Note: the PDK is modified. The flow below ran on ASAP7 with modified .lib files, in which the cells' delays, pin capacitances and power were randomly rescaled. The results are therefore not those of the original ASAP7. The other PDK files (.lef, .gds, wire RC) are unchanged.

**config.mk**
```make
export PLATFORM = asap7
export DESIGN_NAME = shared_net_arbiter_flat
export DESIGN_NICKNAME = d
export VERILOG_FILES = /design/src/rtl/shared_net_arbiter_pkg.sv /design/src/rtl/shared_net_arbiter_if.sv /design/src/rtl/shared_net_arbiter_rr_pick.sv /design/src/rtl/shared_net_arbiter.sv /design/src/flat_wrapper.sv
export SDC_FILE = /design/constraint.sdc
export NUM_CORES = 1
export LEC_CHECK = 0
export ABC_AREA = 1
export BC_NLDM_LIB_FILES = /design/modified/asap7sc7p5t_AO_RVT_FF_nldm_211120.lib /design/modified/asap7sc7p5t_INVBUF_RVT_FF_nldm_220122.lib /design/modified/asap7sc7p5t_OA_RVT_FF_nldm_211120.lib /design/modified/asap7sc7p5t_SIMPLE_RVT_FF_nldm_211120.lib /design/modified/asap7sc7p5t_SEQ_RVT_FF_nldm_220123.lib
export BUFFER_PORTS_ARGS = -buffer_cell BUFx2_ASAP7_75t_R
export CAP_MARGIN = 25
export CORE_MARGIN = 1
export CORE_UTILIZATION = 49
export CORNER = BC
export CTS_CLUSTER_SIZE = 8
export DETAILED_ROUTE_END_ITERATION = 10
export GPL_TIMING_DRIVEN = 1
export PLACE_DENSITY = 0.68
export SYNTH_ARGS = -nofsm -noshare
export SYNTH_HDL_FRONTEND = slang
export SYNTH_SLANG_ARGS = --single-unit
```
**constraint.sdc**
```tcl
# times in ps, capacitances in fF
create_clock -name clk -period 671 [get_ports clk]
set_clock_uncertainty 10 [all_clocks]
set_input_delay 100.65 -clock clk [delete_from_list [all_inputs] [get_ports clk]]
set_output_delay 100.65 -clock clk [all_outputs]
set_load 0.5 [all_outputs]
```
**src/rtl/shared_net_arbiter_pkg.sv**
```systemverilog
// Shared types and width helpers for the shared-net round-robin arbiter.
package shared_net_arbiter_pkg;

  typedef enum logic [1:0] {
    IDLE = 2'd0,
    OWN  = 2'd1,
    TURN = 2'd2
  } arb_state_e;

  // Index/counter width that stays at least one bit for degenerate sizes.
  function automatic int idx_w(input int n);
    return (n <= 1) ? 1 : $clog2(n);
  endfunction

endpackage

```
**src/rtl/shared_net_arbiter_if.sv**
```systemverilog
// Request/grant bundle between the requesters and the shared-net arbiter.
interface shared_net_arbiter_if #(
  parameter int N_REQ = 4
);
  import shared_net_arbiter_pkg::*;

  localparam int IW = idx_w(N_REQ);

  logic [N_REQ-1:0] req;
  logic [N_REQ-1:0] rel;
  logic [N_REQ-1:0] drv_en;
  logic             owner_vld;
  logic [IW-1:0]    owner_id;
  logic             turn;
  logic             timeout;

  modport master (
    input  req,
    input  rel,
    output drv_en,
    output owner_vld,
    output owner_id,
    output turn,
    output timeout
  );

  modport slave (
    output req,
    output rel,
    input  drv_en,
    input  owner_vld,
    input  owner_id,
    input  turn,
    input  timeout
  );

endinterface

```
**src/rtl/shared_net_arbiter_rr_pick.sv**
```systemverilog
// Combinational round-robin picker: first set request at or above ptr, with wrap.
module shared_net_arbiter_rr_pick
  import shared_net_arbiter_pkg::*;
#(
  parameter int N_REQ = 4,
  localparam int IW = idx_w(N_REQ)
) (
  input  logic [N_REQ-1:0] req_i,
  input  logic [IW-1:0]    ptr_i,
  output logic             any_o,
  output logic [IW-1:0]    idx_o
);

  logic [2*N_REQ-1:0] dbl;
  logic [N_REQ-1:0]   rot;
  logic [IW-1:0]      off;
  logic               found;
  logic [IW:0]        sum;

  // Rotating the doubled vector puts ptr at bit 0, so lowest set bit wins.
  assign dbl = {req_i, req_i};
  assign rot = N_REQ'(dbl >> ptr_i);
  assign any_o = |req_i;

  always_comb begin
    off   = '0;
    found = 1'b0;
    for (int k = 0; k < N_REQ; k++) begin
      if (!found && rot[k]) begin
        found = 1'b1;
        off   = IW'(k);
      end
    end
  end

  always_comb begin
    sum = {1'b0, ptr_i} + {1'b0, off};
    if (sum >= (IW+1)'(N_REQ)) begin
      idx_o = IW'(sum - (IW+1)'(N_REQ));
    end else begin
      idx_o = IW'(sum);
    end
  end

endmodule

```
**src/rtl/shared_net_arbiter.sv**
```systemverilog
// Round-robin owner arbiter for one shared tri-state/wired net, with hold limit
// and an all-released turnaround gap between owners.
module shared_net_arbiter
  import shared_net_arbiter_pkg::*;
#(
  parameter int N_REQ    = 4,
  parameter int MAX_HOLD = 8,
  parameter int TURN_CYC = 1
) (
  input  logic                 clk,
  input  logic                 rst_n,
  shared_net_arbiter_if.master arb_if
);

  localparam int IW = idx_w(N_REQ);
  localparam int HW = idx_w(MAX_HOLD);
  localparam int TW = idx_w(TURN_CYC);
  localparam logic [HW-1:0] HOLD_LAST = HW'((MAX_HOLD > 0) ? MAX_HOLD - 1 : 0);
  localparam logic [TW-1:0] TURN_LAST = TW'((TURN_CYC > 0) ? TURN_CYC - 1 : 0);

  arb_state_e       state_q;
  logic [N_REQ-1:0] drv_en_q;
  logic             owner_vld_q;
  logic [IW-1:0]    owner_id_q;
  logic             turn_q;
  logic             timeout_q;
  logic [IW-1:0]    rr_ptr_q;
  logic [HW-1:0]    hold_cnt_q;
  logic [TW-1:0]    turn_cnt_q;

  logic [IW-1:0]    next_ptr;
  logic [IW-1:0]    pick_ptr;
  logic             pick_any;
  logic [IW-1:0]    pick_idx;
  logic [N_REQ-1:0] grant_oh;
  logic             own_req;
  logic             own_rel;
  logic             hit_limit;
  logic             own_exit;
  logic [HW-1:0]    hold_inc;
  logic [TW-1:0]    turn_inc;

  assign next_ptr = (owner_id_q == IW'(N_REQ - 1)) ? '0 : owner_id_q + 1'b1;

  // Back-to-back handover searches past the outgoing owner on the same edge.
  assign pick_ptr = (state_q == OWN) ? next_ptr : rr_ptr_q;

  shared_net_arbiter_rr_pick #(
    .N_REQ(N_REQ)
  ) u_rr_pick (
    .req_i (arb_if.req),
    .ptr_i (pick_ptr),
    .any_o (pick_any),
    .idx_o (pick_idx)
  );

  for (genvar gi = 0; gi < N_REQ; gi++) begin : g_grant
    assign grant_oh[gi] = (pick_idx == IW'(gi));
  end

  assign own_req   = arb_if.req[owner_id_q];
  assign own_rel   = arb_if.rel[owner_id_q];
  assign hit_limit = (MAX_HOLD != 0) && (hold_cnt_q == HOLD_LAST);
  assign own_exit  = !own_req || own_rel || hit_limit;
  assign hold_inc  = (hold_cnt_q == {HW{1'b1}}) ? hold_cnt_q : hold_cnt_q + 1'b1;
  assign turn_inc  = (turn_cnt_q == {TW{1'b1}}) ? turn_cnt_q : turn_cnt_q + 1'b1;

  always_ff @(posedge clk) begin
    if (!rst_n) begin
      state_q     <= IDLE;
      drv_en_q    <= '0;
      owner_vld_q <= 1'b0;
      owner_id_q  <= '0;
      turn_q      <= 1'b0;
      timeout_q   <= 1'b0;
      rr_ptr_q    <= '0;
      hold_cnt_q  <= '0;
      turn_cnt_q  <= '0;
    end else begin
      timeout_q <= 1'b0;
      unique case (state_q)
        IDLE: begin
          turn_q <= 1'b0;
          if (pick_any) begin
            state_q     <= OWN;
            drv_en_q    <= grant_oh;
            owner_vld_q <= 1'b1;
            owner_id_q  <= pick_idx;
            hold_cnt_q  <= '0;
          end
        end

        OWN: begin
          if (own_exit) begin
            // A request drop or release wins over a coincident hold-limit hit.
            timeout_q <= hit_limit && own_req && !own_rel;
            rr_ptr_q  <= next_ptr;
            if (TURN_CYC > 0) begin
              state_q     <= TURN;
              drv_en_q    <= '0;
              owner_vld_q <= 1'b0;
              turn_q      <= 1'b1;
              turn_cnt_q  <= '0;
            end else if (pick_any) begin
              state_q     <= OWN;
              drv_en_q    <= grant_oh;
              owner_vld_q <= 1'b1;
              owner_id_q  <= pick_idx;
              hold_cnt_q  <= '0;
            end else begin
              state_q     <= IDLE;
              drv_en_q    <= '0;
              owner_vld_q <= 1'b0;
            end
          end else begin
            hold_cnt_q <= hold_inc;
          end
        end

        TURN: begin
          if (turn_cnt_q == TURN_LAST) begin
            turn_q <= 1'b0;
            if (pick_any) begin
              state_q     <= OWN;
              drv_en_q    <= grant_oh;
              owner_vld_q <= 1'b1;
              owner_id_q  <= pick_idx;
              hold_cnt_q  <= '0;
            end else begin
              state_q <= IDLE;
            end
          end else begin
            turn_cnt_q <= turn_inc;
          end
        end

        default: begin
          state_q     <= IDLE;
          drv_en_q    <= '0;
          owner_vld_q <= 1'b0;
          turn_q      <= 1'b0;
        end
      endcase
    end
  end

  assign arb_if.drv_en    = drv_en_q;
  assign arb_if.owner_vld = owner_vld_q;
  assign arb_if.owner_id  = owner_id_q;
  assign arb_if.turn      = turn_q;
  assign arb_if.timeout   = timeout_q;

endmodule

```
**src/flat_wrapper.sv**
```systemverilog
// flat-port wrapper written by rule: the top's interface ports become plain ports
module shared_net_arbiter_flat import shared_net_arbiter_pkg::*;
#(
  parameter int N_REQ    = 4,
  parameter int MAX_HOLD = 8,
  parameter int TURN_CYC = 1
)
  (clk, rst_n, arb_if_req, arb_if_rel, arb_if_drv_en, arb_if_owner_vld, arb_if_owner_id, arb_if_turn, arb_if_timeout);
  shared_net_arbiter_if #(.N_REQ(N_REQ)) arb_if_i ();
  input  logic clk;
  input  logic rst_n;
  input wire logic [$bits(arb_if_i.req)-1:0] arb_if_req;
  input wire logic [$bits(arb_if_i.rel)-1:0] arb_if_rel;
  output wire logic [$bits(arb_if_i.drv_en)-1:0] arb_if_drv_en;
  output wire logic [$bits(arb_if_i.owner_vld)-1:0] arb_if_owner_vld;
  output wire logic [$bits(arb_if_i.owner_id)-1:0] arb_if_owner_id;
  output wire logic [$bits(arb_if_i.turn)-1:0] arb_if_turn;
  output wire logic [$bits(arb_if_i.timeout)-1:0] arb_if_timeout;
  assign arb_if_i.req = arb_if_req;
  assign arb_if_i.rel = arb_if_rel;
  assign arb_if_drv_en = arb_if_i.drv_en;
  assign arb_if_owner_vld = arb_if_i.owner_vld;
  assign arb_if_owner_id = arb_if_i.owner_id;
  assign arb_if_turn = arb_if_i.turn;
  assign arb_if_timeout = arb_if_i.timeout;
  shared_net_arbiter #(.N_REQ(N_REQ), .MAX_HOLD(MAX_HOLD), .TURN_CYC(TURN_CYC)) u_core (.clk(clk), .rst_n(rst_n), .arb_if(arb_if_i));
endmodule
```
**asap7_excerpts/config.mk**
```make
# From asap7/config.mk (excerpt)
# A value set with ?= is a default, which the design's own settings replace.
export DONT_USE_CELLS          = *x1p*_ASAP7* *xp*_ASAP7*
export DONT_USE_CELLS          += SDF* ICG*
export PLACE_DENSITY ?= 0.60
export MIN_ROUTING_LAYER       ?= M2
export MIN_CLK_ROUTING_LAYER   ?= M4
export MAX_ROUTING_LAYER       ?= M7
```
**asap7_excerpts/tech.lef**
```lef
# From asap7/lef/asap7_tech_1x_201209.lef (excerpt)
LAYER M2
  TYPE ROUTING ;
  DIRECTION HORIZONTAL ;
  WIDTH 0.018 ;
  PITCH 0.045 0.036 ;
END M2
LAYER M3
  TYPE ROUTING ;
  DIRECTION VERTICAL ;
  PITCH 0.036 ;
  WIDTH 0.018 ;
END M3
LAYER M4
  TYPE ROUTING ;
  DIRECTION HORIZONTAL ;
  PITCH 0.048 ;
  WIDTH 0.024 ;
END M4
LAYER M5
  TYPE ROUTING ;
  DIRECTION VERTICAL ;
  PITCH 0.048 ;
  WIDTH 0.024 ;
END M5
LAYER M6
  TYPE ROUTING ;
  DIRECTION HORIZONTAL ;
  PITCH 0.064 ;
  WIDTH 0.032 ;
END M6
LAYER M7
  TYPE ROUTING ;
  DIRECTION VERTICAL ;
  PITCH 0.064 ;
  WIDTH 0.032 ;
  TYPE ROUTING ;
  DIRECTION VERTICAL ;
END M7
# From asap7/lef/asap7sc7p5t_28_R_1x_220121a.lef (excerpt)
SITE asap7sc7p5t
  CLASS CORE ;
  SIZE 0.054 BY 0.270 ;
END asap7sc7p5t
```
**asap7_excerpts/setRC.tcl**
```tcl
# From asap7/setRC.tcl (excerpt)
# kohm/um and fF/um, for estimates until the routed wires are extracted.
set_layer_rc -layer M2 -resistance 4.62311E-02 -capacitance 1.84542E-01
set_layer_rc -layer M3 -resistance 3.63251E-02 -capacitance 1.53955E-01
set_layer_rc -layer M4 -resistance 2.03083E-02 -capacitance 1.89434E-01
set_layer_rc -layer M5 -resistance 1.93005E-02 -capacitance 1.71593E-01
set_layer_rc -layer M6 -resistance 1.18619E-02 -capacitance 1.76146E-01
set_layer_rc -layer M7 -resistance 1.25311E-02 -capacitance 1.47030E-01
set_wire_rc -signal -resistance 3.23151E-02 -capacitance 1.73323E-01
set_wire_rc -clock -resistance 5.13971E-02 -capacitance 1.44549E-01
```
**asap7_excerpts/modified/cells.lib**
```liberty
/* Modified .lib (not the original ASAP7 values) */
/* An excerpt, not the whole library; the values are the modified ones that the flow read. It holds,
   for a selection of cell families, the type with the most total area after synthesis of the first
   run. It also covers part of the worst setup path after synthesis of the first run. Some of that
   path's arcs have their delay table, with only the index points near the path's slews and loads.
   The other tables are samples, cut to their first index points. All files have the units and
   conditions of the first. Everything else is left out. */
/* /design/modified/asap7sc7p5t_AO_RVT_FF_nldm_211120.lib (modified) */
library (asap7sc7p5t_AO_RVT_FF_nldm_211120) {
  delay_model : table_lookup;
  capacitive_load_unit (1,ff);
  leakage_power_unit : "1pW";
  time_unit : "1ps";
  voltage_unit : "1V";
  input_threshold_pct_fall : 50;
  input_threshold_pct_rise : 50;
  nom_voltage : 0.77;
  output_threshold_pct_fall : 50;
  output_threshold_pct_rise : 50;
  slew_lower_threshold_pct_fall : 10;
  slew_lower_threshold_pct_rise : 10;
  slew_upper_threshold_pct_fall : 90;
  slew_upper_threshold_pct_rise : 90;
  lu_table_template (delay_template_7x7_x1) {
    variable_1 : input_net_transition;
    variable_2 : total_output_net_capacitance;
  }
  cell (AO21x1_ASAP7_75t_R) {
    area : 0.08748;
    pin (Y) {
      direction : output;
      function : "(A1 * A2) + (B)";
      timing () {
        related_pin : "A1";
        timing_sense : positive_unate;
        timing_type : combinational;
        cell_fall (delay_template_7x7_x1) {
          index_1 ("20, 40");
          index_2 ("0.72, 1.44, 2.88");
          values ( \
            "23.6549, 26.4497, 31.2693", \
            "28.9996, 31.8572, 36.8151" \
          );
        }
      }
    }
    pin (A1) {
      direction : input;
      capacitance : 0.719209;
    }
    pin (A2) {
      direction : input;
      capacitance : 0.735641;
    }
    pin (B) {
      direction : input;
      capacitance : 0.735977;
    }
  }
  cell (AOI21x1_ASAP7_75t_R) {
    area : 0.11664;
    leakage_power () {
      value : 78.3688;
    }
    pin (Y) {
      direction : output;
      function : "(!A1 * !B) + (!A2 * !B)";
    }
    pin (A1) {
      direction : input;
      capacitance : 1.43816;
    }
    pin (A2) {
      direction : input;
      capacitance : 1.26413;
    }
    pin (B) {
      direction : input;
      capacitance : 1.44028;
    }
  }
}
/* /design/modified/asap7sc7p5t_INVBUF_RVT_FF_nldm_220122.lib (modified) */
library (asap7sc7p5t_INVBUF_RVT_FF_nldm_211120) {
  lu_table_template (delay_template_7x7_x1) {
    variable_1 : input_net_transition;
    variable_2 : total_output_net_capacitance;
  }
  power_lut_template (power_template_7x7_x1) {
    variable_1 : input_transition_time;
    variable_2 : total_output_net_capacitance;
  }
  cell (BUFx6f_ASAP7_75t_R) {
    area : 0.1458;
    leakage_power () {
      value : 229.618;
    }
    pin (Y) {
      direction : output;
      function : "A";
      timing () {
        related_pin : "A";
        timing_sense : positive_unate;
        timing_type : combinational;
        cell_rise (delay_template_7x7_x1) {
          index_1 ("5, 10, 20");
          index_2 ("2.88, 5.76, 11.52");
          values ( \
            "8.94368, 10.3026, 12.6526", \
            "10.2042, 11.5562, 13.8858", \
            "12.2323, 13.6001, 15.9398" \
          );
        }
      }
    }
    pin (A) {
      direction : input;
      capacitance : 1.58646;
    }
  }
  cell (INVx1_ASAP7_75t_R) {
    area : 0.04374;
    leakage_power () {
      value : 39.7918;
    }
    pin (Y) {
      direction : output;
      function : "!A";
      timing () {
        related_pin : "A";
        timing_sense : negative_unate;
        timing_type : combinational;
        cell_rise (delay_template_7x7_x1) {
          index_1 ("5, 10, 20");
          index_2 ("0.72, 1.44, 2.88, 5.76, 11.52");
          values ( \
            "6.07471, 8.38454, 12.9075, 21.8286, 39.661", \
            "7.80342, 10.3514, 14.8541, 23.8216, 41.618", \
            "10.2499, 13.6344, 18.9677, 27.9399, 45.6798" \
          );
        }
      }
      internal_power () {
        related_pin : "A";
        rise_power (power_template_7x7_x1) {
          index_1 ("5, 10");
          index_2 ("0.72, 1.44, 2.88");
          values ( \
            "0.181092, 0.186508, 0.190952", \
            "0.174361, 0.17762, 0.180919" \
          );
        }
      }
    }
    pin (A) {
      direction : input;
      capacitance : 0.738413;
    }
  }
}
/* /design/modified/asap7sc7p5t_OA_RVT_FF_nldm_211120.lib (modified) */
library (asap7sc7p5t_OA_RVT_FF_nldm_211120) {
  lu_table_template (delay_template_7x7_x1) {
    variable_1 : input_net_transition;
    variable_2 : total_output_net_capacitance;
  }
  power_lut_template (power_template_7x7_x1) {
    variable_1 : input_transition_time;
    variable_2 : total_output_net_capacitance;
  }
  cell (OAI21x1_ASAP7_75t_R) {
    area : 0.11664;
    leakage_power () {
      value : 63.1865;
    }
    pin (Y) {
      direction : output;
      function : "(!A1 * !A2) + (!B)";
      timing () {
        related_pin : "A1";
        timing_sense : negative_unate;
        timing_type : combinational;
        cell_rise (delay_template_7x7_x1) {
          index_1 ("5, 10, 20");
          index_2 ("0.72, 1.44");
          values ( \
            "7.09041, 8.87224", \
            "8.49045, 10.2443", \
            "10.827, 12.9963" \
          );
        }
      }
      internal_power () {
        related_pin : "B";
        when : "(!A1 * A2)";
        rise_power (power_template_7x7_x1) {
          index_1 ("5, 10, 20");
          index_2 ("0.72, 1.44, 2.88");
          values ( \
            "0.430398, 0.43872, 0.450295", \
            "0.420427, 0.425449, 0.43606", \
            "0.420546, 0.424357, 0.428328" \
          );
        }
      }
    }
    pin (A1) {
      direction : input;
      capacitance : 1.14007;
    }
    pin (A2) {
      direction : input;
      capacitance : 0.992606;
    }
    pin (B) {
      direction : input;
      capacitance : 1.26858;
    }
  }
}
/* /design/modified/asap7sc7p5t_SIMPLE_RVT_FF_nldm_211120.lib (modified) */
library (asap7sc7p5t_SIMPLE_RVT_FF_nldm_250407) {
  lu_table_template (delay_template_7x7) {
    variable_1 : input_net_transition;
    variable_2 : total_output_net_capacitance;
  }
  cell (AND3x1_ASAP7_75t_R) {
    area : 0.08748;
    cell_leakage_power : 76.7339;
    leakage_power () {
      value : 76.7339;
    }
    pin (Y) {
      direction : output;
      function : "(A * B * C)";
    }
    pin (A) {
      direction : input;
      capacitance : 0.653322;
    }
    pin (B) {
      direction : input;
      capacitance : 0.612447;
    }
    pin (C) {
      direction : input;
      capacitance : 0.645417;
    }
  }
  cell (AND4x1_ASAP7_75t_R) {
    area : 0.10206;
    pin (Y) {
      direction : output;
      function : "(A * B * C * D)";
      timing () {
        related_pin : "C";
        timing_sense : positive_unate;
        timing_type : combinational;
        cell_rise (delay_template_7x7) {
          index_1 ("40, 80");
          index_2 ("0.72, 1.44, 2.88");
          values ( \
            "36.1171, 40.3094, 47.2718", \
            "41.0454, 45.3299, 52.3983" \
          );
        }
      }
    }
    pin (A) {
      direction : input;
      capacitance : 0.65759;
    }
    pin (B) {
      direction : input;
      capacitance : 0.613859;
    }
    pin (C) {
      direction : input;
      capacitance : 0.612111;
    }
    pin (D) {
      direction : input;
      capacitance : 0.630056;
    }
  }
  cell (NAND2x1_ASAP7_75t_R) {
    area : 0.08748;
    cell_leakage_power : 46.7346;
    leakage_power () {
      value : 46.7346;
    }
    pin (Y) {
      direction : output;
      function : "(!A) + (!B)";
      timing () {
        related_pin : "A";
        timing_sense : negative_unate;
        timing_type : combinational;
        cell_fall (delay_template_7x7) {
          index_1 ("5, 10, 20");
          index_2 ("2.88, 5.76, 11.52");
          values ( \
            "12.832, 20.2089, 34.9386", \
            "14.1808, 21.5976, 36.333", \
            "16.4424, 24.147, 38.9313" \
          );
        }
      }
    }
    pin (A) {
      direction : input;
      capacitance : 1.17609;
    }
    pin (B) {
      direction : input;
      capacitance : 1.1778;
    }
  }
  cell (NOR2x1_ASAP7_75t_R) {
    area : 0.08748;
    cell_leakage_power : 52.7538;
    leakage_power () {
      value : 52.7538;
    }
    pin (Y) {
      direction : output;
      function : "(!A * !B)";
      timing () {
        related_pin : "B";
        timing_sense : negative_unate;
        timing_type : combinational;
        cell_fall (delay_template_7x7) {
          index_1 ("10, 20, 40");
          index_2 ("2.88, 5.76");
          values ( \
            "10.8181, 16.6667", \
            "13.4249, 19.3597", \
            "17.2064, 24.5565" \
          );
        }
      }
    }
    pin (A) {
      direction : input;
      capacitance : 1.44896;
    }
    pin (B) {
      direction : input;
      capacitance : 1.46857;
    }
  }
  cell (OR2x2_ASAP7_75t_R) {
    area : 0.08748;
    cell_leakage_power : 132.431;
    leakage_power () {
      value : 132.431;
    }
    pin (Y) {
      direction : output;
      function : "(A) + (B)";
      timing () {
        related_pin : "A";
        timing_sense : positive_unate;
        timing_type : combinational;
        cell_rise (delay_template_7x7) {
          index_1 ("5, 10, 20");
          index_2 ("1.44, 2.88, 5.76");
          values ( \
            "19.283, 22.4627, 28.068", \
            "21.3899, 24.5614, 30.1771", \
            "25.361, 28.5323, 34.1331" \
          );
        }
      }
    }
    pin (A) {
      direction : input;
      capacitance : 0.752096;
    }
    pin (B) {
      direction : input;
      capacitance : 0.749375;
    }
  }
  cell (XOR2x2_ASAP7_75t_R) {
    area : 0.16038;
    cell_leakage_power : 148.257;
    leakage_power () {
      value : 148.257;
    }
    pin (Y) {
      direction : output;
      function : "(A * !B) + (!A * B)";
      timing () {
        related_pin : "A";
        timing_sense : non_unate;
        timing_type : combinational;
        cell_rise (delay_template_7x7) {
          index_1 ("5, 10");
          index_2 ("1.44, 2.88, 5.76");
          values ( \
            "21.5932, 24.0099, 28.1238", \
            "22.9649, 25.3854, 29.4984" \
          );
        }
      }
    }
    pin (A) {
      direction : input;
      capacitance : 1.01574;
    }
    pin (B) {
      direction : input;
      capacitance : 1.10337;
    }
  }
}
/* /design/modified/asap7sc7p5t_SEQ_RVT_FF_nldm_220123.lib (modified) */
library (asap7sc7p5t_SEQ_RVT_FF_nldm_220123) {
  lu_table_template (delay_template_7x7) {
    variable_1 : input_net_transition;
    variable_2 : total_output_net_capacitance;
  }
  power_lut_template (passive_power_template_7x1) {
    variable_1 : input_transition_time;
  }
  cell (DFFHQNx1_ASAP7_75t_R) {
    area : 0.2916;
    leakage_power () {
      value : 110.01;
    }
    pin (QN) {
      direction : output;
      function : "IQN";
      timing () {
        related_pin : "CLK";
        timing_sense : non_unate;
        timing_type : rising_edge;
        cell_rise (delay_template_7x7) {
          index_1 ("5, 10, 20");
          index_2 ("0.72, 1.44, 2.88");
          values ( \
            "35.7802, 39.3114, 45.0849", \
            "37.4475, 40.9365, 46.7165", \
            "40.1652, 43.6985, 49.4709" \
          );
        }
      }
    }
    pin (CLK) {
      direction : input;
      capacitance : 0.54289;
      internal_power () {
        when : "(!D * !QN)";
        fall_power (passive_power_template_7x1) {
          index_1 ("5, 10, 20");
          values ( \
            "0.802932, 0.796451, 0.790682" \
          );
        }
      }
    }
    pin (D) {
      direction : input;
      capacitance : 0.646204;
    }
    ff (IQN,IQNN) {
      clocked_on : "CLK";
      next_state : "!D";
    }
  }
}
```
Results with the modified .lib:
* Word-level counts from Yosys, hierarchy flattened *
Cells that the tools add are included.

word-level totals
  input port bits = 10
  register bits = 17

operators by class
  reductions and logical operators = 25
  multiplexer cells = 39
  magnitude comparators = 2
  add/sub/neg operators = 4
  equal/unequal tests = 12
  shift operators = 1

operators by type and width
  cell                                                                     count
  2-bit two-way mux                                                        10
  1-bit two-way mux                                                        13
  3-bit two-way mux                                                        4
  4-bit two-way mux                                                        3
  4-bit case mux with 3 select lines                                       1
  3-bit case mux with 3 select lines                                       1
  2-bit equality test, second input constant                               4
  2-bit AND reduction                                                      4
  8-bit by 2-bit >> shifter with 4-bit output                              1
  2-bit inequality test, second input constant                             3
  2-bit case mux with 3 select lines                                       1
  3-bit AND reduction                                                      2
  1-bit logical AND                                                        5
  1-bit logical NOT                                                        5
  1-bit binary-select mux with 2-bit select                                2
  2-bit by 1-bit equality test with 1-bit output, second input constant    2
  2-bit logical NOT                                                        2
  2-bit by 1-bit inequality test with 1-bit output, second input constant  2
  1-bit case mux with 2 select lines                                       2
  2-bit case mux with 2 select lines                                       1
  4-bit AND reduction                                                      1
  2-bit nonzero test                                                       2
  4-bit OR reduction                                                       1
  2-bit by 2-bit adder with 3-bit output                                   1
  9 further kinds                                                          10

* Logic depth before layout (Yosys ltp) *
Gate-level depths: netlist of the first run.

  word-level depth = 21
  depth in mapped cells = 16
  depth with buffers taken out = 14

* Modules after synthesis *
A second synthesis of the first run with hierarchy kept.

second synthesis, totals
  cell total of the unflattened synthesis = 149
  area, all modules = 17.204 um^2

by module, submodules not included
  module                      area an instance (um^2)  cells each  instances
  shared_net_arbiter          13.005                   109         1
  shared_net_arbiter_rr_pick  4.199                    40          1

* Worst setup path after synthesis of the first run *
No wires, ideal clock.

  path type = input to register
  start = in arb_if_req[0]
  end = reg u_core.hold_cnt_q[1]
  library setup time = 16.2 ps
  data required time = 644.8 ps
  arrival time = 275.6 ps
  stages = 8
  path slack = 369.2 ps
  cell sequence = INVx1 AND4x1 NOR2x1 INVx3 NAND2x1 AO21x1 AO21x1 INVx1

between the ends
  longest elaborated chain between the ends = 7

RTL lines
  item                                       RTL line                   RTL
  start, declared                            flat_wrapper.sv:12         input wire logic [$bits(arb_if_i.req)-1:0] arb_if_req;
  1-bit binary-select mux with 2-bit select  shared_net_arbiter.sv:61   assign own_req = arb_if.req[owner_id_q];
  1-bit two-way mux (implied by the code)    shared_net_arbiter.sv:61
  1-bit logical NOT                          shared_net_arbiter.sv:64   assign own_exit = !own_req || own_rel || hit_limit;
  1-bit logical OR (2 in a row)              shared_net_arbiter.sv:64
  2-bit inequality test (no line)            --
  4-bit AND reduction (no line)              --
  end signal, assigned                       shared_net_arbiter.sv:116  hold_cnt_q <= hold_inc;
  end, declared                              shared_net_arbiter.sv:28   logic [HW-1:0] hold_cnt_q;

Parallel ways exist; a longest one is shown, timed or not. The select of a mux whose other input is x is not followed.
A chain may end at the register's enable or synchronous reset.

* Worst setup path after layout of the first run *
  start = reg u_core.state_q[0]
  end = reg u_core.owner_id_q[1], in the netlist u_core.arb_if.owner_id[1]

between the ends
  longest elaborated chain between the ends = 19

RTL lines
  item                                                                                       RTL line                                                            RTL
  start, declared                                                                            shared_net_arbiter.sv:21                                            arb_state_e state_q;
  start signal, assigned                                                                     shared_net_arbiter.sv:70                                            state_q <= IDLE;
  start signal, assigned                                                                     shared_net_arbiter.sv:85                                            state_q <= OWN;
  start signal, assigned                                                                     shared_net_arbiter.sv:99                                            state_q <= TURN;
  2-bit by 1-bit equality test with 1-bit output                                             shared_net_arbiter.sv:46                                            assign pick_ptr = (state_q == OWN) ? next_ptr : rr_ptr_q;
  2-bit two-way mux                                                                          shared_net_arbiter.sv:46
  8-bit by 2-bit >> shifter with 4-bit output                                                shared_net_arbiter_rr_pick.sv:22                                    assign rot = N_REQ'(dbl >> ptr_i);
  1-bit two-way mux                                                                          shared_net_arbiter_rr_pick.sv:29                                    if (!found && rot[k]) begin
  1-bit logical NOT                                                                          shared_net_arbiter_rr_pick.sv:29
  1-bit logical AND                                                                          shared_net_arbiter_rr_pick.sv:29
  1-bit two-way mux                                                                          shared_net_arbiter_rr_pick.sv:29
  1-bit logical NOT                                                                          shared_net_arbiter_rr_pick.sv:29
  (+3 left out)                                                                              --
  1-bit logical AND                                                                          shared_net_arbiter_rr_pick.sv:29
  2-bit two-way mux                                                                          shared_net_arbiter_rr_pick.sv:29
  2-bit by 2-bit adder with 3-bit output                                                     shared_net_arbiter_rr_pick.sv:37                                    sum = {1'b0, ptr_i} + {1'b0, off};
  3-bit >= comparator / 2-bit by 1-bit subtractor with 2-bit output (equally long branches)  shared_net_arbiter_rr_pick.sv:38, shared_net_arbiter_rr_pick.sv:39
  2-bit two-way mux                                                                          shared_net_arbiter_rr_pick.sv:38                                    if (sum >= (IW+1)'(N_REQ)) begin
  2-bit two-way mux                                                                          shared_net_arbiter.sv:84, shared_net_arbiter.sv:123
  2-bit two-way mux                                                                          shared_net_arbiter.sv:121                                           if (turn_cnt_q == TURN_LAST) begin
  2-bit case mux with 2 select lines                                                         shared_net_arbiter.sv:81                                            unique case (state_q)
  end signal, assigned                                                                       shared_net_arbiter.sv:88                                            owner_id_q <= pick_idx;
  end signal, assigned                                                                       shared_net_arbiter.sv:108                                           owner_id_q <= pick_idx;
  end signal, assigned                                                                       shared_net_arbiter.sv:127                                           owner_id_q <= pick_idx;
  end, declared                                                                              shared_net_arbiter.sv:24                                            logic [IW-1:0] owner_id_q;

Parallel ways exist; a longest one is shown, timed or not. The select of a mux whose other input is x is not followed.

* Use of the excerpt's cells after synthesis of the first run *
instances and area
  cell              count  area (um^2)
  DFFHQNx1          16     4.666
  OAI21x1           37     4.316
  INVx1             32     1.400
  NAND2x1           13     1.137
  NOR2x1            12     1.050
  AOI21x1           8      0.933
  OR2x2             4      0.350
  XOR2x2            2      0.321
  BUFx6f            2      0.292
  AND3x1            3      0.262
  AO21x1            3      0.262
  AND4x1            1      0.102
  other types (15)  39     4.709
  all cells         172    19.800

* Slew, load and delay along the worst setup path after synthesis of the first run *
No wires, ideal clock.

launch
  path type = input to register
  arrival at the input port = 100.6 ps

arcs
  cell     arc      transitions   input transition (ps)  fanout  output load (fF)  cell delay (ps)  arrival at the output (ps)
  INVx1    A -> Y   fall -> rise  0.0                    5       5.95              20.4             121.1
  AND4x1   C -> Y   rise -> rise  43.3                   2       2.73              47.0             168.0
  NOR2x1   B -> Y   rise -> fall  32.1                   4       5.22              21.2             189.3
  INVx3    A -> Y   fall -> rise  27.4                   5       4.70              15.6             204.8
  NAND2x1  A -> Y   rise -> fall  19.0                   3       3.07              16.7             221.5
  AO21x1   A1 -> Y  fall -> fall  28.8                   1       0.74              26.1             247.6
  AO21x1   B -> Y   fall -> fall  10.3                   1       0.74              20.6             268.2
  INVx1    A -> Y   fall -> rise  9.7                    1       0.65              7.4              275.6

at the end point
  arrival time = 275.6 ps
  data required time = 644.8 ps
  path slack = 369.2 ps

Results with the modified .lib:
==> results.cfg, run 1 <==
[outcome]
status = finished clean

[floorplanning]
die_h_um = 8.356
placement_rows = 23
dieArea_um2 = 69.82
floorplan.io_pins = 19
initial_utilization = 0.5047
area_of_the_core_region_um2 = 39.23
die_w_um = 8.356

[layout]
antenna_diodes = 0
postLayoutCoreUtil = 0.5697
drive_gt1_frac = 0.2932
fin_nets = 202
areaGrowthSynthToFinish_pct = 12.88

[synth]
post_synth_num_cell_types = 27
ys_dominant_reg_cell = DFFHQNx1_ASAP7_75t_R
synth_top_cells_by_area = DFFHQNx1_ASAP7_75t_R, OAI21x1_ASAP7_75t_R, INVx1_ASAP7_75t_R
yosys.cell_count.top_type = OAI21x1_ASAP7_75t_R
netlist_top_cells_count = OAI21x1_ASAP7_75t_R, INVx1_ASAP7_75t_R, DFFHQNx1_ASAP7_75t_R
yosys_warnings = 1
syn_nets = 182
yosysTopAreaCellShare = 0.2356
synth_top_cell_by_area = DFFHQNx1_ASAP7_75t_R
synth_sequential_area_ratio = 0.2356
number_of_cells_produced_by_synthesis = 172
mappedNetlistArea_um2 = 19.80
async_flop_share = 0
synth.avg_cell_area_um2 = 0.1151
ys_seq_elements = 16

[worst_setup_path]
reg_to_reg_slack_setup_ps = 334
crit_type = reg2reg
end_of_the_worst_register_to_register_path = u_core.arb_if.owner_id[1]
worst_ep_arrival_time_ps = 347
rr_worst_depth = 13
critPathCaptureType = register
r2r-start = u_core.state_q[0]
worst_setup_path_start_kind = register
worst-path-max-fanout = 8
setup.worst_path.end = u_core.arb_if.owner_id[1]
critical_path.startpoint = u_core.state_q[0]
worstPathRequired_ps = 681

[route]
number_of_remaining_drc_errors = 0
num_vias = 1349
routed_wl_um = 312
detail_route.iter0.violations = 22
route.antenna.remaining_nets = 0
wire_per_inst_um = 1.316
vias_per_cell = 5.692
drt_pre_antenna_iters = 3

[clock_network]
clock_tree.buffer_depth = 2
cts_tree = done
htreeDepth = 1
cts_hold_buf = 0
clock_latency_of_the_later_clocked_register_in_the_worst_skew_pair_ps = 27
postCtsResizedCells = 0
cts.sink_count = 16
post_cts_setup_buffers = 0
numCtsBuffers = 3
clock_tree.root_cell = BUFx2_ASAP7_75t_R
worst_setup_hold_path_clk_slew_ps = 18

[sta]
finalHoldViolations = 0
fmax_mhz = 2963
tightest_slew_ps = 104.9
report.final.setup_viol = 0
grt_setup_unrepaired = false
final_max_slew_viol_count = 0
slew-limit-headroom = 0.6721
final.setup.tns_ps = 0
period_minus_slack_ps = 337.5
layout_worst_path_cycle_share = 0.5029
holdWs_ps = 43.38

[grt]
grt_usage = 0.06478
via_count_of_the_first_global_routing_pass = 1404
pin_count_of_the_biggest_net_entering_global_routing = 10
gr-total-overflow = 0
wire_length_of_the_first_global_routing_pass_um = 585

[power_and_ir_drop]
power.density_mw_per_mm2 = 8906
vdd_ir_drop_max_mv = 2.285
design_power_total_mw = 0.1991
p_leak_nw = 10.64

[placed_design]
gp_routability_congestion = 0.4698
dp_hpwl_um = 270.8
io_buffers = 18

[job]
max-cap-violations = 0

[hold_path]
worst_hold_path_type = reg2reg
## critical path, stage by stage, from the launching register on
cell	delay (ps)
DFFHQNx1_ASAP7_75t_R	79
INVx5_ASAP7_75t_R	21
NAND2x2_ASAP7_75t_R	18
OAI21x1_ASAP7_75t_R	48
INVx8_ASAP7_75t_R	20
AOI21x1_ASAP7_75t_R	24
OAI22x1_ASAP7_75t_R	24
OAI21x1_ASAP7_75t_R	15
INVx2_ASAP7_75t_R	11
OAI21x1_ASAP7_75t_R	13
INVx3_ASAP7_75t_R	11
NOR2x1_ASAP7_75t_R	8
OAI21x1_ASAP7_75t_R	9
INVx2_ASAP7_75t_R	7
## flip-flops by register name, indices dropped and copies added, names as in the netlist
register                 count
u_core.arb_if.owner_id       2
u_core.arb_if.owner_vld      1
u_core.rr_ptr_q              2
u_core.state_q               2
u_core.hold_cnt_q            3
u_core.arb_if.timeout        1
u_core.arb_if.turn           1
u_core.arb_if.drv_en         4
## final cells by class
| cell class | count | area, µm² |
|---|---|---|
| flip-flops and latches | 16 | 4.666 |
| inverters | 45 | 2.420 |
| repair buffers | 18 | 1.312 |
| fillers | 225 | 16.88 |
| well taps | 46 | 1.341 |
| clock buffers | 4 | 0.3937 |
| multi-input cells | 108 | 12.22 |
## through the flow
step / cell area, µm² / setup slack (ps) / instances
global route: 22.35 / 317.9 / 237
floorplan: 19.80 / 369.2 / 172
detailed placement: 21.96 / 330.1 / 233
CTS: 22.35 / 334.4 / 237
global placement: 21.96 / 330.3 / 233
finish: 22.35 / 333.5 / 237
## kinds of logic (layout without fill, tap and decap cells)
kind of cell              count (synthesis)  count (layout)  synth area share
AOI/OAI and AO/OA                        59              59            0.3446
xor gates and xnor gates                  2               2           0.01620
buffers and inverters                    48              67            0.1473
DFF                                      16              16            0.2356
and+or+nand+nor                          47              47            0.2563
## layer usage
metal  up-vias  wire [µm]  GRT usage
M1         585          -          -
M2         705        114     0.1290
M3          40        170     0.1435
M4          19         10    0.01028
M5           0         17    0.03113
M6           0          0          0
M7           -          0          0
## cell usage in the layout (no fill, tap or decap), drive strengths merged, types with 3 or more instances in the layout
cell type / count
AND3: 3
AO21: 3
AOI21: 8
BUF: 22
DFFHQN: 16
INV: 45
NAND2: 16
NOR2: 14
NOR3: 7
OA21: 4
OA211: 4
OAI21: 37
OR2: 4
## how the worst min path moves through the flow
| stage | to | startpoint | slack [ps] | depth (start not counted) |
|---|---|---|---|---|
| after global routing | u_core.hold_cnt_q[1] | u_core.hold_cnt_q[1] | 45 | 2 |
| after global placement | u_core.arb_if.turn | u_core.arb_if.turn | 44 | 2 |
| final | u_core.hold_cnt_q[1] | u_core.hold_cnt_q[1] | 43 | 2 |
| after CTS | u_core.hold_cnt_q[1] | u_core.hold_cnt_q[1] | 44 | 2 |
| after floorplan | u_core.hold_cnt_q[1] | u_core.hold_cnt_q[1] | 41 | 2 |
| after detailed placement | u_core.arb_if.turn | u_core.arb_if.turn | 43 | 2 |
## power by group
| group | switching [mW] | total, mW | internal [mW] |
|---|---|---|---|
| Clock | 0.0122 | 0.0255 | 0.0133 |
| Sequential | 0.00793 | 0.0587 | 0.0508 |
| Combinational | 0.0761 | 0.115 | 0.0388 |
| Total | 0.0962 | 0.199 | 0.103 |
(Power assumes the default switching activity.)
==> run 2, diff against run 1 <==
ABC_AREA = 0   (was 1)
PLACE_DENSITY = 0.72   (was 0.68)
clock period = 290 ps   (was 671 ps; I/O delays follow)
Results with the modified .lib:
==> results.cfg, run 2 <==
[placed_design]
gp_routability_congestion = 0.5012
dp_hpwl_um = 242.4
detailed_place.area_um2 = 17.93
io_buffers = 18

[worst_setup_path]
cell_with_the_largest_stage_delay_on_the_worst_path = DFFHQNx1_ASAP7_75t_R
critPathCaptureType = register
path_cells = XOR2x1 > OR3x2 > AND2x2 > AOI221x1 > AND3x1 > AO32x2
worst-path-buf-inv = 0
worst_ep_arrival_time_ps = 272
worstPathRequired_ps = 298
crit_type = reg2reg
worst_setup_path_start_kind = register
crit_family = simple AND/OR/NAND/NOR gates
worst-path-max-fanout = 8
critPathMaxStageDelay_ps = 56

[grt]
pin_count_of_the_biggest_net_entering_global_routing = 19
grtUsagem4 = 0.02566
grt.m3_usage = 0.1384
grt_usage = 0.06800
gr-total-overflow = 0
wire_length_of_the_first_global_routing_pass_um = 521
via_count_of_the_first_global_routing_pass = 1191
globalRoutem2Util = 0.1510
busiest_layer = M2

[synth]
post_synth_num_cell_types = 28
number_of_cells_produced_by_synthesis = 131
yosysTopAreaCellShare = 0.3045
yosys.cell_count.top_type = INVx1_ASAP7_75t_R
yosys_warnings = 1
synth_top_cell_by_area = DFFHQNx1_ASAP7_75t_R
async_flop_share = 0
ys_dominant_reg_cell = DFFHQNx1_ASAP7_75t_R
synth_top_cells_by_area = DFFHQNx1_ASAP7_75t_R, AO21x1_ASAP7_75t_R, INVx1_ASAP7_75t_R
syn_nets = 141
ys_seq_elements = 16
mappedNetlistArea_um2 = 15.32
netlist_top_cells_count = INVx1_ASAP7_75t_R, DFFHQNx1_ASAP7_75t_R, AO21x1_ASAP7_75t_R
synth_sequential_area_ratio = 0.3045
synth.avg_cell_area_um2 = 0.1170

[route]
route.antenna.remaining_nets = 0
vias_per_cell = 6.549
detail_route.iter0.violations = 70
wire_per_inst_um = 1.580
number_of_remaining_drc_errors = 0
drt_pre_antenna_iters = 4
num_vias = 1264
routed_wl_um = 305

[clock_network]
postCtsResizedCells = 0
numCtsBuffers = 3
worst_setup_hold_path_clk_slew_ps = 17
post_cts_setup_buffers = 0
clock_tree.root_cell = BUFx2_ASAP7_75t_R
clock_tree.buffer_depth = 2
cts_tree = done
cts.sink_count = 16
cts_hold_buf = 0
clock_latency_of_the_later_clocked_register_in_the_worst_skew_pair_ps = 26
htreeDepth = 1

[sta]
grt_setup_unrepaired = false
slew-limit-headroom = 0.8093
final_max_slew_viol_count = 0
layout_worst_path_cycle_share = 0.9128
period_minus_slack_ps = 264.7
fmax_mhz = 3778
report.final.setup_viol = 0
tightest_slew_ps = 61.03
final.setup.tns_ps = 0
finalHoldViolations = 0

[layout]
fin_nets = 165
areaGrowthSynthToFinish_pct = 18.46
layout.cell_area.non_filler_um2 = 18.15
drive_gt1_frac = 0.3987
register_area_um2 = 4.666
max_reg_flops = 4
antenna_diodes = 0
nFillCells = 184
multi_input_area_um2 = 9.287
most_common_library_cell_in_the_layout_ignoring_fill_and_taps = BUFx2_ASAP7_75t_R
layout.cells.most_common_list = BUFx2_ASAP7_75t_R, INVx1_ASAP7_75t_R, DFFHQNx1_ASAP7_75t_R

[floorplanning]
die_w_um = 7.592
floorplan.io_pins = 19
die_h_um = 7.592
placement_rows = 20
dieArea_um2 = 57.64
initial_utilization = 0.5102
area_of_the_core_region_um2 = 30.03

[outcome]
status = finished clean

[power_and_ir_drop]
power.density_mw_per_mm2 = 13620
design_power_total_mw = 0.2472
p_leak_nw = 10.15
vdd_ir_drop_max_mv = 7.761

[hold_path]
worst_hold_path_type = in2reg

[job]
max-cap-violations = 0
==> run 2: cell types whose count changed after synthesis, moves of 7 or more <==
cell / change
AND2x2_ASAP7_75t_R: +7
AO21x1_ASAP7_75t_R: +7
INVx1_ASAP7_75t_R: -13
NOR2x1_ASAP7_75t_R: -7
OAI21x1_ASAP7_75t_R: -37
==> run 2: worst reg2reg max path, stage by stage (launching register included) <==
cell                  delay [ps]
DFFHQNx1_ASAP7_75t_R          56
XOR2x1_ASAP7_75t_R            25
OR3x2_ASAP7_75t_R             48
AND2x2_ASAP7_75t_R            33
AOI221x1_ASAP7_75t_R          24
AND3x1_ASAP7_75t_R            33
AO32x2_ASAP7_75t_R            28
==> run 2: worst paths after layout <==
path,startpoint,end,slack [ps],depth (start not counted)
worst max register to register,u_core.arb_if.owner_id[1],u_core.arb_if.drv_en[1],25,6
worst min register to register,u_core.arb_if.turn,u_core.arb_if.turn,44,2
worst min-delay path,rst_n,u_core.arb_if.owner_id[0],29,2
worst max-delay path,u_core.arb_if.owner_id[1],u_core.arb_if.drv_en[1],25,6
==> run 2: cell type report <==
type / count / share of cell area
inverter: 24 / 0.06345
multi-input combinational: 88 / 0.5116
clock buffer: 3 / 0.01205
tap: 40 / 0.06426
timing repair buffer: 22 / 0.09157
sequential: 16 / 0.2570
==> run 2: report_power, final <==
| group | switching (mW) | total [mW] | internal (mW) |
|---|---|---|---|
| clock | 0.0266 | 0.0414 | 0.0148 |
| sequential | 0.00850 | 0.112 | 0.104 |
| combinational | 0.0486 | 0.0936 | 0.0450 |
| total | 0.0837 | 0.247 | 0.164 |
==> run 2: cell families (layout without fill, tap and decap cells) <==
logic type                Yosys count  after routing  share of synthesized area
DFF                                16             16                     0.3045
and+or+nand+nor                    48             48                     0.2912
buffers and inverters              27             49                    0.08944
AOI/OAI and AO/OA                  39             39                     0.3035
xor gates and xnor gates            1              1                    0.01142
==> run 2: layer usage <==
metal  routed length [µm]  up-vias
M1                      -      515
M2                    119      673
M3                    151       61
M4                     22       15
M5                     10        0
M6                      0        0
M7                      0        -
==> run 2: through the flow <==
stage	cells	worst slack (ps)	utilization	hold slack (ps)
after floorplan	131	26.98	-	40.20
after detailed placement	190	22.92	0.5971	43.66
after global placement	190	26.78	0.5971	43.39
after global routing	193	18.17	0.6044	29.90
after CTS	193	26.42	0.6044	28.73
final	193	25.29	0.6044	29.04
==> run 3, diff against run 2 <==
BUFFER_PORTS_ARGS = -buffer_cell BUFx4_ASAP7_75t_R   (was -buffer_cell BUFx2_ASAP7_75t_R)
GPL_ROUTABILITY_DRIVEN = 0   (was unset)
Results with the modified .lib:
==> results.cfg, run 3 (synthesis results as in run 2) <==
[outcome]
status = finished clean

[worst_setup_path]
crit_family = simple AND/OR/NAND/NOR gates
critPathMaxStageDelay_ps = 57
crit_type = reg2reg
cell_with_the_largest_stage_delay_on_the_worst_path = DFFHQNx1_ASAP7_75t_R
worst-path-max-fanout = 8
worst-path-buf-inv = 0
worstPathRequired_ps = 299
worst_ep_arrival_time_ps = 276
path_cells = XOR2x1 > OR3x2 > AND2x2 > AOI221x1 > AND3x1 > AO32x2
worst_setup_path_start_kind = register
critPathCaptureType = register

[placed_design]
io_buffers = 18
dp_hpwl_um = 248.1
place_ws_ps = 22.38
detailed_place.area_um2 = 18.46

[grt]
wire_length_of_the_first_global_routing_pass_um = 531
grt_usage = 0.07002
pin_count_of_the_biggest_net_entering_global_routing = 19
via_count_of_the_first_global_routing_pass = 1205
gr-total-overflow = 0

[route]
detail_route.iter0.violations = 47
vias_per_cell = 6.701
num_vias = 1300
wire_per_inst_um = 1.624
routed_wl_um = 315
number_of_remaining_drc_errors = 0
drt_pre_antenna_iters = 2
route.antenna.remaining_nets = 0

[layout]
layout.cells.most_common_list = INVx1_ASAP7_75t_R, BUFx4_ASAP7_75t_R, DFFHQNx1_ASAP7_75t_R
antenna_diodes = 0
most_common_library_cell_in_the_layout_ignoring_fill_and_taps = INVx1_ASAP7_75t_R
fin_nets = 165
drive_gt1_frac = 0.4026
nFillCells = 179
areaGrowthSynthToFinish_pct = 23.02
max_reg_flops = 4
layout.cell_area.non_filler_um2 = 18.85

[floorplanning]
dieArea_um2 = 57.64
die_w_um = 7.592
area_of_the_core_region_um2 = 30.03
floorplan.io_pins = 19
initial_utilization = 0.5102
placement_rows = 20
die_h_um = 7.592

[sta]
fmax_mhz = 3733
tightest_slew_ps = 61.13
final_max_slew_viol_count = 0
final.setup.tns_ps = 0
period_minus_slack_ps = 267.9
layout_worst_path_cycle_share = 0.9236
slew-limit-headroom = 0.8090
report.final.setup_viol = 0
grt_setup_unrepaired = false
finalHoldViolations = 0
finalWorstSetupSlack_ps = 22.14

[power_and_ir_drop]
power.clock.fraction = 0.224
power.share.switching = 0.3221
comb_power_share = 0.368
power.density_mw_per_mm2 = 14400
p_switching_mw = 0.08746
vdd_ir_drop_max_mv = 6.924
p_int_mw = 0.1841
p_leak_nw = 10.80
seqPwrFrac = 0.408
design_power_total_mw = 0.2715

[clock_network]
post_cts_setup_buffers = 0
cts_tree = done
numCtsBuffers = 3
htreeDepth = 1
postCtsResizedCells = 0
clock_tree.buffer_depth = 2
cts_hold_buf = 0
clock_tree.root_cell = BUFx2_ASAP7_75t_R
worst_setup_hold_path_clk_slew_ps = 19
clock_latency_of_the_later_clocked_register_in_the_worst_skew_pair_ps = 27
cts.sink_count = 16

[hold_path]
worst_hold_path_type = in2reg

[job]
max-cap-violations = 0
run 3: changes by cell type in the layout (fill, tap and decap cells not counted):
cell | before | now
BUFx2_ASAP7_75t_R | 21 | 3
BUFx4_ASAP7_75t_R | 0 | 18
BUFx8_ASAP7_75t_R | 0 | 1
run 3: worst reg2reg max path, stage by stage, from the launching register on:
cell and delay (ps):
DFFHQNx1_ASAP7_75t_R 57, XOR2x1_ASAP7_75t_R 26, OR3x2_ASAP7_75t_R 48, AND2x2_ASAP7_75t_R 34, AOI221x1_ASAP7_75t_R 24, AND3x1_ASAP7_75t_R 33, AO32x2_ASAP7_75t_R 28
run 3: area by class of cell:
class,count,area [µm²],share of cell area
clock buffer,4,0.3937,0.02088
inverter,24,1.152,0.06110
multi-input combinational,88,9.287,0.4927
sequential,16,4.666,0.2475
tap,40,1.166,0.06187
timing repair buffer,22,2.187,0.1160
run 3: final timing paths:
path | slack [ps] | depth (start not counted) | start | endpoint
setup / recovery | 22 | 6 | u_core.arb_if.owner_id[1] | u_core.arb_if.drv_en[1]
hold / removal | 26 | 2 | rst_n | u_core.arb_if.owner_id[0]
setup reg to reg | 22 | 6 | u_core.arb_if.owner_id[1] | u_core.arb_if.drv_en[1]
hold reg to reg | 44 | 2 | u_core.arb_if.turn | u_core.arb_if.turn
run 3: metal layers:
layer | share of wire | track usage | up-vias | routed length (µm)
M1 | - | - | 516 | -
M2 | 0.37 | 0.1611 | 682 | 117
M3 | 0.48 | 0.1374 | 88 | 152
M4 | 0.10 | 0.02138 | 14 | 33
M5 | 0.038 | 0.02256 | 0 | 12
M6 | 0 | 0 | 0 | 0
M7 | 0 | 0 | - | 0
run 3: power groups by stage:
stage / combinational [mW] / clock [mW] / sequential, mW
final: 0.100 / 0.0608 / 0.111
after floorplan: 0.0732 / 0 / 0.115
after global placement: 0.0990 / 0 / 0.114
after CTS: 0.0999 / 0.0617 / 0.111
after detailed placement: 0.0996 / 0 / 0.114
after global routing: 0.104 / 0.0638 / 0.111
run 3: stage by stage:
stage,hold slack (ps),util,instances
detailed placement,43.85,0.6146,190
floorplan,40.20,-,131
finish,25.76,0.6277,194
global route,25.82,0.6277,194
CTS,25.43,0.6277,194
global placement,43.51,0.6146,190
